===== config.mk =====
export PLATFORM = asap7
export DESIGN_NAME = seq_addsub
export DESIGN_NICKNAME = d
export VERILOG_FILES = /design/src/rtl/seq_addsub_pkg.sv /design/src/rtl/full_adder.sv /design/src/rtl/seq_addsub_chunk_adder.sv /design/src/rtl/seq_addsub.sv
export SDC_FILE = /design/constraint.sdc
export NUM_CORES = 1
export LEC_CHECK = 0
export ABC_AREA = 0
export BUFFER_PORTS_ARGS = -buffer_cell BUFx4_ASAP7_75t_R
export CELL_PAD_IN_SITES_DETAIL_PLACEMENT = 2
export CELL_PAD_IN_SITES_GLOBAL_PLACEMENT = 2
export CORE_ASPECT_RATIO = 0.6
export CORE_MARGIN = 1.5
export CORE_UTILIZATION = 36
export CORNER = BC
export CTS_BUF_LIST = BUFx2_ASAP7_75t_R
export DETAILED_ROUTE_END_ITERATION = 16
export PLACE_DENSITY = 0.82
export SKIP_LAST_GASP = 1
export SYNTH_ARGS = -nofsm -noshare
export SYNTH_HDL_FRONTEND = slang
export SYNTH_SLANG_ARGS = --single-unit
export TNS_END_PERCENT = 50

===== constraint.sdc =====
# times in ps, capacitances in fF
create_clock -name clk -period 497 [get_ports clk]
set_input_delay 99.4 -clock clk [delete_from_list [all_inputs] [get_ports clk]]
set_output_delay 99.4 -clock clk [all_outputs]
set_load 2 [all_outputs]

===== src/rtl/seq_addsub_pkg.sv =====
// rtl/seq_addsub_pkg.sv - shared types and helpers for the chunked adder/subtractor
package seq_addsub_pkg;

    typedef enum logic [1:0] {
        ST_IDLE = 2'd0,
        ST_RUN  = 2'd1,
        ST_DONE = 2'd2
    } state_e;

    // A single-chunk configuration still needs a one-bit counter.
    function automatic int cnt_width(input int n);
        return (n <= 1) ? 1 : $clog2(n);
    endfunction

endpackage


===== src/rtl/full_adder.sv =====
// rtl/full_adder.sv - single-bit full adder cell
module full_adder (
    input  logic a,
    input  logic b,
    input  logic cin,
    output logic sum,
    output logic cout
);

    assign sum  = a ^ b ^ cin;
    assign cout = (a & b) | (a & cin) | (b & cin);

endmodule


===== src/rtl/seq_addsub_chunk_adder.sv =====
// rtl/seq_addsub_chunk_adder.sv - CHUNK-bit combinational ripple slice
module chunk_adder #(
    parameter int CHUNK = 8
) (
    input  logic [CHUNK-1:0] a,
    input  logic [CHUNK-1:0] b,
    input  logic             cin,
    output logic [CHUNK-1:0] sum,
    output logic             cout,
    output logic             c_msb_in
);

    logic [CHUNK:0] c;

    assign c[0] = cin;

    for (genvar i = 0; i < CHUNK; i++) begin : g_bit
        full_adder u_fa (
            .a    (a[i]),
            .b    (b[i]),
            .cin  (c[i]),
            .sum  (sum[i]),
            .cout (c[i+1])
        );
    end

    assign cout     = c[CHUNK];
    // Only meaningful for the top chunk, where it feeds the signed-overflow flag.
    assign c_msb_in = c[CHUNK-1];

endmodule


===== src/rtl/seq_addsub.sv =====
// rtl/seq_addsub.sv - multi-cycle WIDTH-bit adder/subtractor, CHUNK bits per clock
module seq_addsub
    import seq_addsub_pkg::*;
#(
    parameter int WIDTH = 32,
    parameter int CHUNK = 8
) (
    input  logic             clk,
    input  logic             rst_n,
    input  logic             in_valid,
    output logic             in_ready,
    input  logic [WIDTH-1:0] a,
    input  logic [WIDTH-1:0] b,
    input  logic             cin,
    input  logic             sub,
    output logic             out_valid,
    input  logic             out_ready,
    output logic [WIDTH-1:0] sum,
    output logic             cout,
    output logic             overflow
);

    localparam int NCHUNK = WIDTH / CHUNK;
    localparam int CW     = cnt_width(NCHUNK);

    if ((WIDTH % CHUNK) != 0 || WIDTH < 2 || CHUNK < 1) begin : g_bad_params
        $fatal(1, "seq_addsub: WIDTH must be >= 2 and a multiple of CHUNK");
    end

    state_e           state_q, state_d;
    logic [CW-1:0]    cnt_q, cnt_d;
    logic             carry_q, carry_d;
    logic [WIDTH-1:0] a_q, a_d;
    logic [WIDTH-1:0] b_q, b_d;
    logic [WIDTH-1:0] sum_q, sum_d;
    logic             cout_q, cout_d;
    logic             ovf_q, ovf_d;

    logic [31:0]      base;
    logic [CHUNK-1:0] slice_a, slice_b, slice_sum;
    logic             slice_cout, slice_msb_in;

    assign base    = 32'(cnt_q) * 32'(CHUNK);
    assign slice_a = a_q[base +: CHUNK];
    assign slice_b = b_q[base +: CHUNK];

    chunk_adder #(.CHUNK(CHUNK)) u_slice (
        .a        (slice_a),
        .b        (slice_b),
        .cin      (carry_q),
        .sum      (slice_sum),
        .cout     (slice_cout),
        .c_msb_in (slice_msb_in)
    );

    always_comb begin
        state_d = state_q;
        cnt_d   = cnt_q;
        carry_d = carry_q;
        a_d     = a_q;
        b_d     = b_q;
        sum_d   = sum_q;
        cout_d  = cout_q;
        ovf_d   = ovf_q;
        case (state_q)
            ST_IDLE: begin
                if (in_valid) begin
                    // Subtraction is A + ~B + 1, so B is inverted once here.
                    a_d     = a;
                    b_d     = b ^ {WIDTH{sub}};
                    carry_d = sub ? 1'b1 : cin;
                    cnt_d   = '0;
                    state_d = ST_RUN;
                end
            end
            ST_RUN: begin
                sum_d[base +: CHUNK] = slice_sum;
                carry_d = slice_cout;
                cnt_d   = cnt_q + 1'b1;
                if (cnt_q == CW'(NCHUNK - 1)) begin
                    cout_d  = slice_cout;
                    ovf_d   = slice_msb_in ^ slice_cout;
                    cnt_d   = '0;
                    state_d = ST_DONE;
                end
            end
            ST_DONE: begin
                if (out_ready) begin
                    state_d = ST_IDLE;
                end
            end
            default: state_d = ST_IDLE;
        endcase
    end

    always_ff @(posedge clk or negedge rst_n) begin
        if (!rst_n) begin
            state_q <= ST_IDLE;
            cnt_q   <= '0;
            carry_q <= 1'b0;
            a_q     <= '0;
            b_q     <= '0;
            sum_q   <= '0;
            cout_q  <= 1'b0;
            ovf_q   <= 1'b0;
        end else begin
            state_q <= state_d;
            cnt_q   <= cnt_d;
            carry_q <= carry_d;
            a_q     <= a_d;
            b_q     <= b_d;
            sum_q   <= sum_d;
            cout_q  <= cout_d;
            ovf_q   <= ovf_d;
        end
    end

    assign in_ready  = (state_q == ST_IDLE);
    assign out_valid = (state_q == ST_DONE);
    assign sum       = sum_q;
    assign cout      = cout_q;
    assign overflow  = ovf_q;

endmodule


==> results of run 1 <==
==> state kept, by name (all words and copies together), names as in the netlist <==
signal    flops
state_q       2
cout          1
b_q          32
carry_q       1
overflow      1
sum          32
cnt_q         2
a_q          32
==> metal layers <==
| metal | global-route usage, % | vias up | wire length, um |
|---|---|---|---|
| M7 | 0 | - | 0 |
| M6 | 0 | 0 | 0 |
| M5 | 1.599 | 0 | 55 |
| M4 | 2.546 | 62 | 157 |
| M3 | 13.03 | 283 | 862 |
| M2 | 17.96 | 3230 | 869 |
| M1 | - | 2010 | - |
==> placed cells by master, fill, tap and decap left out <==
cell type and instances:
OA211x2 17, OAI22x1 2, INVx4 2, AND3x2 1
OR3x1 3, NOR2x1 31, NAND2x2 1, FAx1 8
XOR2x2 19, BUFx6f 4, OR2x2 10, DFFASRHQNx1 103
BUFx2 10, AND3x1 1, BUFx4 105, OA21x2 67
AND2x2 14, XNOR2x2 14, TIEHIx1 103, AND4x1 3
INVx3 1, NAND2x1 81, AND2x4 1, INVx5 3
AO21x1 59, BUFx3 7, INVx2 3, AOI21x1 1
OAI21x1 10, INVx1 66, AO21x2 1
==> power breakdown <==
group          total (mW)  internal (mW)  switching, mW
clock network       0.147         0.0364          0.111
registers           0.661          0.556          0.105
logic                1.38          0.666          0.712
==> logic make-up (layout without fill, tap and decap cells) <==
family	Yosys count	in the layout
other	1	103
and+or+nand+nor	146	146
DFF	103	103
buffers and inverters	108	201
xor gates and xnor gates	33	33
adders and majority gates	8	8
AOI/OAI and AO/OA	157	157
==> worst reg2reg max path, delay by kind of cell (launching register included) <==
kind,cells,stage delay (ps)
simple gates,1,11
buf+inv,9,157
fa+ha+maj,7,158
compound gates,3,76
flops,1,53
==> layout make-up <==
type,instances,area share [%]
Multi-Input combinational cell,344,36.34
Sequential cell,103,39.93
Clock inverter,6,0.5368
Clock buffer,10,0.7455
Tap cell,84,2.505
Tie cell,103,4.607
Inverter,69,3.161
Timing Repair Buffer,116,12.18
==> worst paths after layout <==
kind | start | to | cells after the start
setup reg to reg | cnt_q[0] | sum[31] | 20
max in group asynchronous | rst_n | a_q[28] | 1
setup / recovery | cnt_q[0] | sum[31] | 20
hold reg to reg | sum[8] | sum[8] | 2
min in group asynchronous | rst_n | sum[8] | 1
hold / removal | sum[8] | sum[8] | 2
==> metrics by stage <==
| step | total power, mW | area [um2] | setup slack [ps] |
|---|---|---|---|
| floorplan | 1.768 | 86.43 | 14.82 |
| global placement | 2.000 | 96.21 | 2.683 |
| detailed placement | 2.025 | 96.21 | -7.207 |
| CTS | 2.184 | 97.55 | 9.424 |
| global route | 2.269 | 97.79 | 6.598 |
| finish | 2.187 | 97.79 | 29.27 |
==> timing repair <==
action | 4_1_cts | 5_1_grt
setup endpoints to repair | 4 | 6
setup buffers | 1 | 2
cloned | 0 | 0
hold buffers | 0 | 0
pin swaps | 1 | 1
==> metrics, run 1 <==
status finished clean; Slew @ Worst Pin 264.5 ps; Finish-stage setup viols 0; maximum clock path buffer count 2; simple-gate share of the synthesized area 15.78%; RSZ-0062 raised after global routing no; most frequent cell on the critical path FAx1; Chip Width 22.48 um; clock-pin transition on the worst setup and hold timing paths 37 ps; fraction of registers with async set/reset 100.0%; grt total ovfl 0; row count 42; Max Slew Vio Count 0; final core occ 44.36%; core area 220.5 um2; Synth Instances 556; CP max FO 25; drt pass-1 iters 4; Syn-to-layout area delta 19.30%; Pleak 50.73 nW; final period utilization 94.11%; XOR/XNOR Fraction of Synth Area 6.457%; Setup CP Type reg2reg; total wire length 1944 um; routability cong. 0.5416; clock sinks 103; cells along the critical path BUFx6f > INVx2 > OA211x2 > AO21x1 > FAx1 > INVx1 > FAx1 > INVx1 > FAx1 > INVx1 > FAx1 > INVx1 > FAx1 > INVx1 > FAx1 > INVx1 > FAx1 > BUFx3 > NAND2x1 > OA21x2; complex-gate fraction of the synthesized area 19.10%; Vias/cell 6.689; Yosys cell types 28; FF/Latch Area 39.05 um2; CP endpoint kind flip-flop; Final #Nets 824; CP required 537 ps; crit path time final 467.7 ps; Max-Cap Viols 0; starting density of the core 37.18%; Peak VDD IR 6.043 mV; Routed Antenna Nets 0; largest family of logic cells by synthesized area compound AO/OA/AOI/OAI gates; Max H-tree Level 3; Yosys top cell by area DFFASRHQNx1; gr usage total 7.166%; synth cell count leaders DFFASRHQNx1, NAND2x1, OA21x2; first-pass GRT wire length 2991 um; R2R setup slack 29 ps; Clock Latency Late Sink 54 ps; Post-Place Cells 816; clock tree root driver cell BUFx2; register area share after synthesis 47.63%; Diodes inserted 0; Rel. slew slack 17.35%; top-area cell type share of the netlist area 47.63%; main flop type after synthesis DFFASRHQNx1; Worst path top cell family by delay adder cells; initial DRC count 97; Synth area leaders DFFASRHQNx1, NAND2x1, OA21x2, AO21x1, XOR2x2; largest net degree at the start of global routing 104; port bufs 105; HPWL after DPL 1507 um; cts repair resizes 0; # DRC 0; post-synthesis adder-cell area fraction 1.992%; Final Non-Filler Cells 835; Max stage delay on crit path 53 ps; TNS Setup 0 ps; fillers 1352; TritonCTS clock tree done; Max Freq 2138 MHz; Setup crit start kind flip-flop; count leader, synth DFFASRHQNx1; CP bufs+invs 9; PwrDens 22370 mW/mm2; Hold Violations, Final 0; I/O pin total 106; vias 5585; slowest CP cell DFFASRHQNx1; mapped cell area 81.97 um2; Critical Path AT 508 ps; number of global-route vias before repair 5365; warnings from Yosys 1; Hold WS 49.25 ps; die footprint 330.2 um2; area of the multi-input gates 35.53 um2; skew final 5.181 ps; DR WL/cell 2.328 um; Synth Register Bits 103; Hold Crit Class reg2reg; number of buffers created by CTS 9; synthesized area per cell 0.1474 um2; die height 14.69 um; fraction of layout cells with a size suffix above 1 37.28%
Note: power is estimated with default switching activity, not from simulation.
==> run 2: changes to the inputs <==
--- a/config.mk
+++ b/config.mk
@@ -6,7 +6,7 @@
 export NUM_CORES = 1
 export LEC_CHECK = 0
 export ABC_AREA = 0
-export BUFFER_PORTS_ARGS = -buffer_cell BUFx4_ASAP7_75t_R
+export BUFFER_PORTS_ARGS = -buffer_cell BUFx2_ASAP7_75t_R
 export CELL_PAD_IN_SITES_DETAIL_PLACEMENT = 2
 export CELL_PAD_IN_SITES_GLOBAL_PLACEMENT = 2
 export CORE_ASPECT_RATIO = 0.6
@@ -15,6 +15,7 @@
 export CORNER = BC
 export CTS_BUF_LIST = BUFx2_ASAP7_75t_R
 export DETAILED_ROUTE_END_ITERATION = 16
+export GPL_ROUTABILITY_DRIVEN = 0
 export PLACE_DENSITY = 0.82
 export SKIP_LAST_GASP = 1
 export SYNTH_ARGS = -nofsm -noshare
==> run 2 against run 1 <==
- power down 1.3%
- count of clock-buffer cells in the layout down 1
- sequential cell count unchanged
- combinational power about the same
- sequential share of layout area up 1.2 points
- utilization down 1.3 points
- sequential power about the same
- via count down 1.6%
- critical path type unchanged
- largest cell class unchanged
- largest power group unchanged
==> metrics, run 2 (synthesis results as in run 1) <==
status finished clean; clock-pin transition on the worst setup and hold timing paths 38 ps (about the same); crit path time final 474.1 ps (+6.326 ps); Chip Width 22.48 um (unchanged); Worst path top cell family by delay adder cells; clock sinks 103 (unchanged); # DRC 0 (unchanged); total wire length 1930 um (-0.72%); Slew @ Worst Pin 229.4 ps (-35.02 ps); clock tree root driver cell BUFx2; fraction of layout cells with a size suffix above 1 37.53% (+0.25 points); Peak VDD IR 6.283 mV (+4.0%); gr usage total 7.260% (+0.094 points); CP required 537 ps (about the same); commonest non-fill, non-tap cell in the layout BUFx2; Setup crit start kind flip-flop; PwrDens 22730 mW/mm2 (+1.6%); DR WL/cell 2.303 um (-1.1%); maximum clock path buffer count 2 (unchanged); Max stage delay on crit path 48 ps (-5 ps); Syn-to-layout area delta 15.83%; Post-Place Cells 818 (+0.25%); die footprint 330.2 um2 (unchanged); number of buffers created by CTS 9 (unchanged); RSZ-0062 raised after global routing no; M3 WL 829 um (-3.8%); Rel. slew slack 28.30% (+11 points); Finish-stage setup viols 0 (unchanged); Max H-tree Level 3 (unchanged); Hold Violations, Final 0 (unchanged); CP endpoint kind flip-flop; M2 WL 877 um (+0.92%); Routed Antenna Nets 0 (unchanged); Max Freq 2109 MHz (-1.3%); first-pass GRT wire length 3015 um (+0.80%); port bufs 105 (unchanged); Hold WS 48.96 ps (-0.2911 ps); dpl cell area 93.38 um2 (-2.9%); drt pass-1 iters 4 (unchanged); cts hold-fix bufs 0 (unchanged); most frequent cell on the critical path FAx1; final worst slack 22.94 ps (-6.326 ps); Critical Path AT 514 ps (+6 ps); Final #Nets 827 (+0.36%); Clock Latency Late Sink 55 ps (about the same); Max Slew Vio Count 0 (unchanged); Setup CP Type reg2reg; grt total ovfl 0 (unchanged); number of global-route vias before repair 5360 (-0.093%); slowest CP cell DFFASRHQNx1; Place WS -10.94 ps (-3.738 ps); final period utilization 95.38% (+1.3 points); skew final 5.890 ps (+0.7089 ps); Vias/cell 6.561 (-1.9%); CP max FO 39 (+56%); initial DRC count 93 (-4.1%); row count 42 (unchanged); Hold Crit Class reg2reg; core area 220.5 um2 (unchanged); Final Non-Filler Cells 838 (+0.36%); DR top layer M5; CP bufs+invs 9 (unchanged); die height 14.69 um (unchanged); Max-Cap Viols 0 (unchanged); Diodes inserted 0 (unchanged); starting density of the core 37.18% (unchanged); M4 WL 163 um (+3.8%); HPWL after DPL 1502 um (-0.36%); most frequent cells in the layout BUFx2, DFFASRHQNx1, TIEHIx1; Final Cell Area 94.95 um2 (-2.9%); cts repair resizes 0 (unchanged); I/O pin total 106 (unchanged); cells along the critical path BUFx6f > BUFx6f > NAND2x1 > OA211x2 > AO21x1 > FAx1 > INVx1 > FAx1 > INVx1 > FAx1 > INVx1 > FAx1 > INVx1 > FAx1 > INVx1 > FAx1 > INVx1 > FAx1 > BUFx3 > NAND2x1 > OA21x2; largest net degree at the start of global routing 83 (-20%); Pleak 47.23 nW (-6.9%); TritonCTS clock tree done; vias 5498 (-1.6%); Total Power 2.158 mW (-1.3%)
run 2: cell count changes in the layout (fill, tap and decap cells not counted), sizes merged:
cell	delta
INV	+1
BUF	+2
run 2: what timing repair did:
item / CTS / global route
pin swaps: 1 / 1
setup buffers: 2 / 2
setup endpoints to repair: 4 / 9
run 2: worst reg2reg max path, delay by kind of cell (launching register included):
kind	cells	stage delay (ps)
AO/OA/AOI/OAI	3	64
adder cells (fa/ha/maj)	7	165
buffers and inverters	9	152
flip-flops	1	48
AND/OR/NAND/NOR	2	32
run 2: where the power goes:
| group | switching (mW) | internal (mW) | total (mW) |
|---|---|---|---|
| logic | 0.715 | 0.643 | 1.36 |
| registers | 0.104 | 0.555 | 0.659 |
| clock network | 0.108 | 0.0320 | 0.140 |
run 2: worst paths after layout:
path,endpoint,depth (start not counted),startpoint,slack [ps]
setup / recovery,sum[15],21,cnt_q[1],23
hold / removal,a_q[28],2,a_q[28],49
setup reg to reg,sum[15],21,cnt_q[1],23
hold reg to reg,a_q[28],2,a_q[28],49
max in group asynchronous,a_q[8],2,rst_n,357
min in group asynchronous,b_q[22],1,rst_n,50
run 2: cell type report:
type / instances / area, um2
clock buffers: 9 / 0.6561
clock inverters: 7 / 0.4957
fillers: 1385 / 125.5
inverters: 69 / 3.091
multi-input cells: 344 / 35.53
flip-flops and latches: 103 / 39.05
well taps: 84 / 2.449
tie cells: 103 / 4.505
repair buffers: 119 / 9.171
run 2: per-layer routing:
metal	vias up	GRT usage [%]
M1	2016	-
M2	3117	18.37
M3	300	12.74
M4	65	2.837
M5	0	1.787
M6	0	0
M7	-	0
run 2: through the flow:
stage | util (%) | TNS [ps]
after floorplan | - | 0
after global placement | 42.36 | 0
after detailed placement | 42.36 | -40.86
after CTS | 42.96 | 0
after global routing | 43.07 | 0
final | 43.07 | 0
==> run 3: changes to the inputs <==
--- a/config.mk
+++ b/config.mk
@@ -13,7 +13,7 @@
 export CORE_MARGIN = 1.5
 export CORE_UTILIZATION = 36
 export CORNER = BC
-export CTS_BUF_LIST = BUFx2_ASAP7_75t_R
+export CTS_BUF_LIST = BUFx4_ASAP7_75t_R BUFx8_ASAP7_75t_R
 export DETAILED_ROUTE_END_ITERATION = 16
 export GPL_ROUTABILITY_DRIVEN = 0
 export PLACE_DENSITY = 0.82
==> run 3 against run 2 <==
- non-clock buffer count is the same
- clock power grew 25%
- power grew 1.6%
- die area is the same
- clock skew shrank 1.4 ps
- sequential share of layout area shrank 0.21 points
- sequential cell count is the same
- combinational power is essentially flat
- largest cell class unchanged
==> metrics, run 3 (synthesis results as in run 1) <==
status finished clean; CP endpoint kind flip-flop; HPWL after DPL 1502 um (unchanged); FF-to-FF path depth 21 (unchanged); clock tree root driver cell BUFx4; fraction of layout cells with a size suffix above 1 37.53% (unchanged); starting density of the core 37.18% (unchanged); grt total ovfl 0 (unchanged); vias 5515 (+0.31%); commonest non-fill, non-tap cell in the layout BUFx2; M2 WL 878 um (+0.11%); share of power burned in registers 30.1% (-0.4 points); Hold Crit Depth 2 (unchanged); I/O pin total 106 (unchanged); Setup CP Type reg2reg; CP required 534 ps (-2 ps); DR WL/cell 2.305 um (+0.10%); die height 14.69 um (unchanged); Comb pwr share 62.0% (-1.0 points); most frequent cells in the layout BUFx2, DFFASRHQNx1, TIEHIx1; Clock Power Share 8.0% (+1.5 points); Max H-tree Level 3 (unchanged); initial DRC count 111 (+19%); clock-pin transition on the worst setup and hold timing paths 23 ps (-15 ps); Hold Violations, Final 0 (unchanged); row count 42 (unchanged); Critical Path AT 507 ps (-6 ps); M3 WL 835 um (+0.72%); die footprint 330.2 um2 (unchanged); Sw Pwr 926.3 uW (-0.14%); Place WS -10.94 ps (unchanged); RSZ-0062 raised after global routing no; Post-Place Cells 818 (unchanged); largest net degree at the start of global routing 83 (unchanged); clock sinks 103 (unchanged); Final #Nets 827 (unchanged); Max Slew Vio Count 0 (unchanged); skew final 4.527 ps (-1.363 ps); # DRC 0 (unchanged); number of global-route vias before repair 5374 (+0.26%); Pleak 47.77 nW (+1.1%); final worst slack 27.05 ps (+4.108 ps); crit path time final 470.0 ps (-4.108 ps); Vias/cell 6.581 (+0.31%); core area 220.5 um2 (unchanged); gr usage total 7.268% (+0.0084 points); Total Power 2.191 mW (+1.6%); Rel. slew slack 28.29% (about the same); Diodes inserted 0 (unchanged); Final Non-Filler Cells 838 (unchanged); maximum clock path buffer count 2 (unchanged); Slew @ Worst Pin 229.5 ps (+0.02209 ps); Routed Antenna Nets 0 (unchanged); Chip Width 22.48 um (unchanged); Max Freq 2128 MHz (+0.87%); Finish-stage setup viols 0 (unchanged); Hold Crit Class reg2reg; first-pass GRT wire length 3018 um (about the same); port bufs 105 (unchanged); Max-Cap Viols 0 (unchanged); final period utilization 94.56% (-0.83 points); M4 WL 161 um (-1.2%); number of buffers created by CTS 9 (unchanged); Internal Pwr Total 1.265 mW (+2.8%); cts hold-fix bufs 0 (unchanged); PwrDens 22960 mW/mm2 (+1.0%); total wire length 1932 um (+0.10%); drt pass-1 iters 4 (unchanged); Peak VDD IR 6.315 mV (+0.50%); Syn-to-layout area delta 16.44%; Setup crit start kind flip-flop; TritonCTS clock tree done; CP max FO 39 (unchanged); Net Sw Frac 42.27% (-0.72 points); Clock Latency Late Sink 52 ps (-3 ps)
==> run 3: stage by stage <==
step	cell area (um2)	setup TNS, ps	utilization [%]	hold WS [ps]
floorplan	86.43	0	-	45.74
global placement	93.38	0	42.36	48.37
detailed placement	93.38	-40.86	42.36	48.45
CTS	95.21	0	43.19	49.10
global route	95.44	0	43.29	50.74
finish	95.44	0	43.29	48.65
==> run 3: repair_timing <==
action	CTS	global route
resized for setup	0	0
hold endpoints to repair	0	0
setup buffers	2	2
pin swaps	1	1
setup endpoints to repair	4	6
==> run 3: final cells by class <==
cell class	instances	area, um2
clock buffer	11	1.268
timing repair buffer	119	9.171
inverter	69	3.091
tie	103	4.505
multi-input combinational	344	35.53
fill	1387	125.0
clock inverter	5	0.3791
tap	84	2.449
sequential	103	39.05
==> run 3: final timing paths <==
check / start / endpoint / slack (ps)
setup / recovery: cnt_q[1] / sum[15] / 27
hold / removal: sum[8] / sum[8] / 49
setup reg to reg: cnt_q[1] / sum[15] / 27
hold reg to reg: sum[8] / sum[8] / 49
max in group asynchronous: rst_n / a_q[17] / 354
min in group asynchronous: rst_n / b_q[22] / 56
==> run 3: critical path, cell delays in order, from the launching register on <==
cell         delay, ps
DFFASRHQNx1         45
BUFx6f              18
BUFx6f              24
NAND2x1              9
OA211x2             27
AO21x1              19
FAx1                17
INVx1               15
FAx1                20
INVx1               14
FAx1                19
INVx1               14
FAx1                20
INVx1               14
FAx1                19
INVx1               14
FAx1                25
INVx1               15
FAx1                44
BUFx3               23
NAND2x1              9
OA21x2              18
==> run 3: power groups by stage <==
stage | sequential (mW) | clock (mW) | combinational [mW]
floorplan | 0.642 | 0 | 1.13
global placement | 0.673 | 0 | 1.29
detailed placement | 0.675 | 0 | 1.31
CTS | 0.665 | 0.177 | 1.34
global route | 0.668 | 0.186 | 1.43
finish | 0.659 | 0.175 | 1.36
==> run 3: routing by layer <==
metal	track usage [%]	vias to the layer above	share of wire, %
M7	0	-	0
M3	12.78	295	43
M4	2.872	63	8.3
M6	0	0	0
M5	1.749	0	3.0
M1	-	2016	-
M2	18.37	3141	45
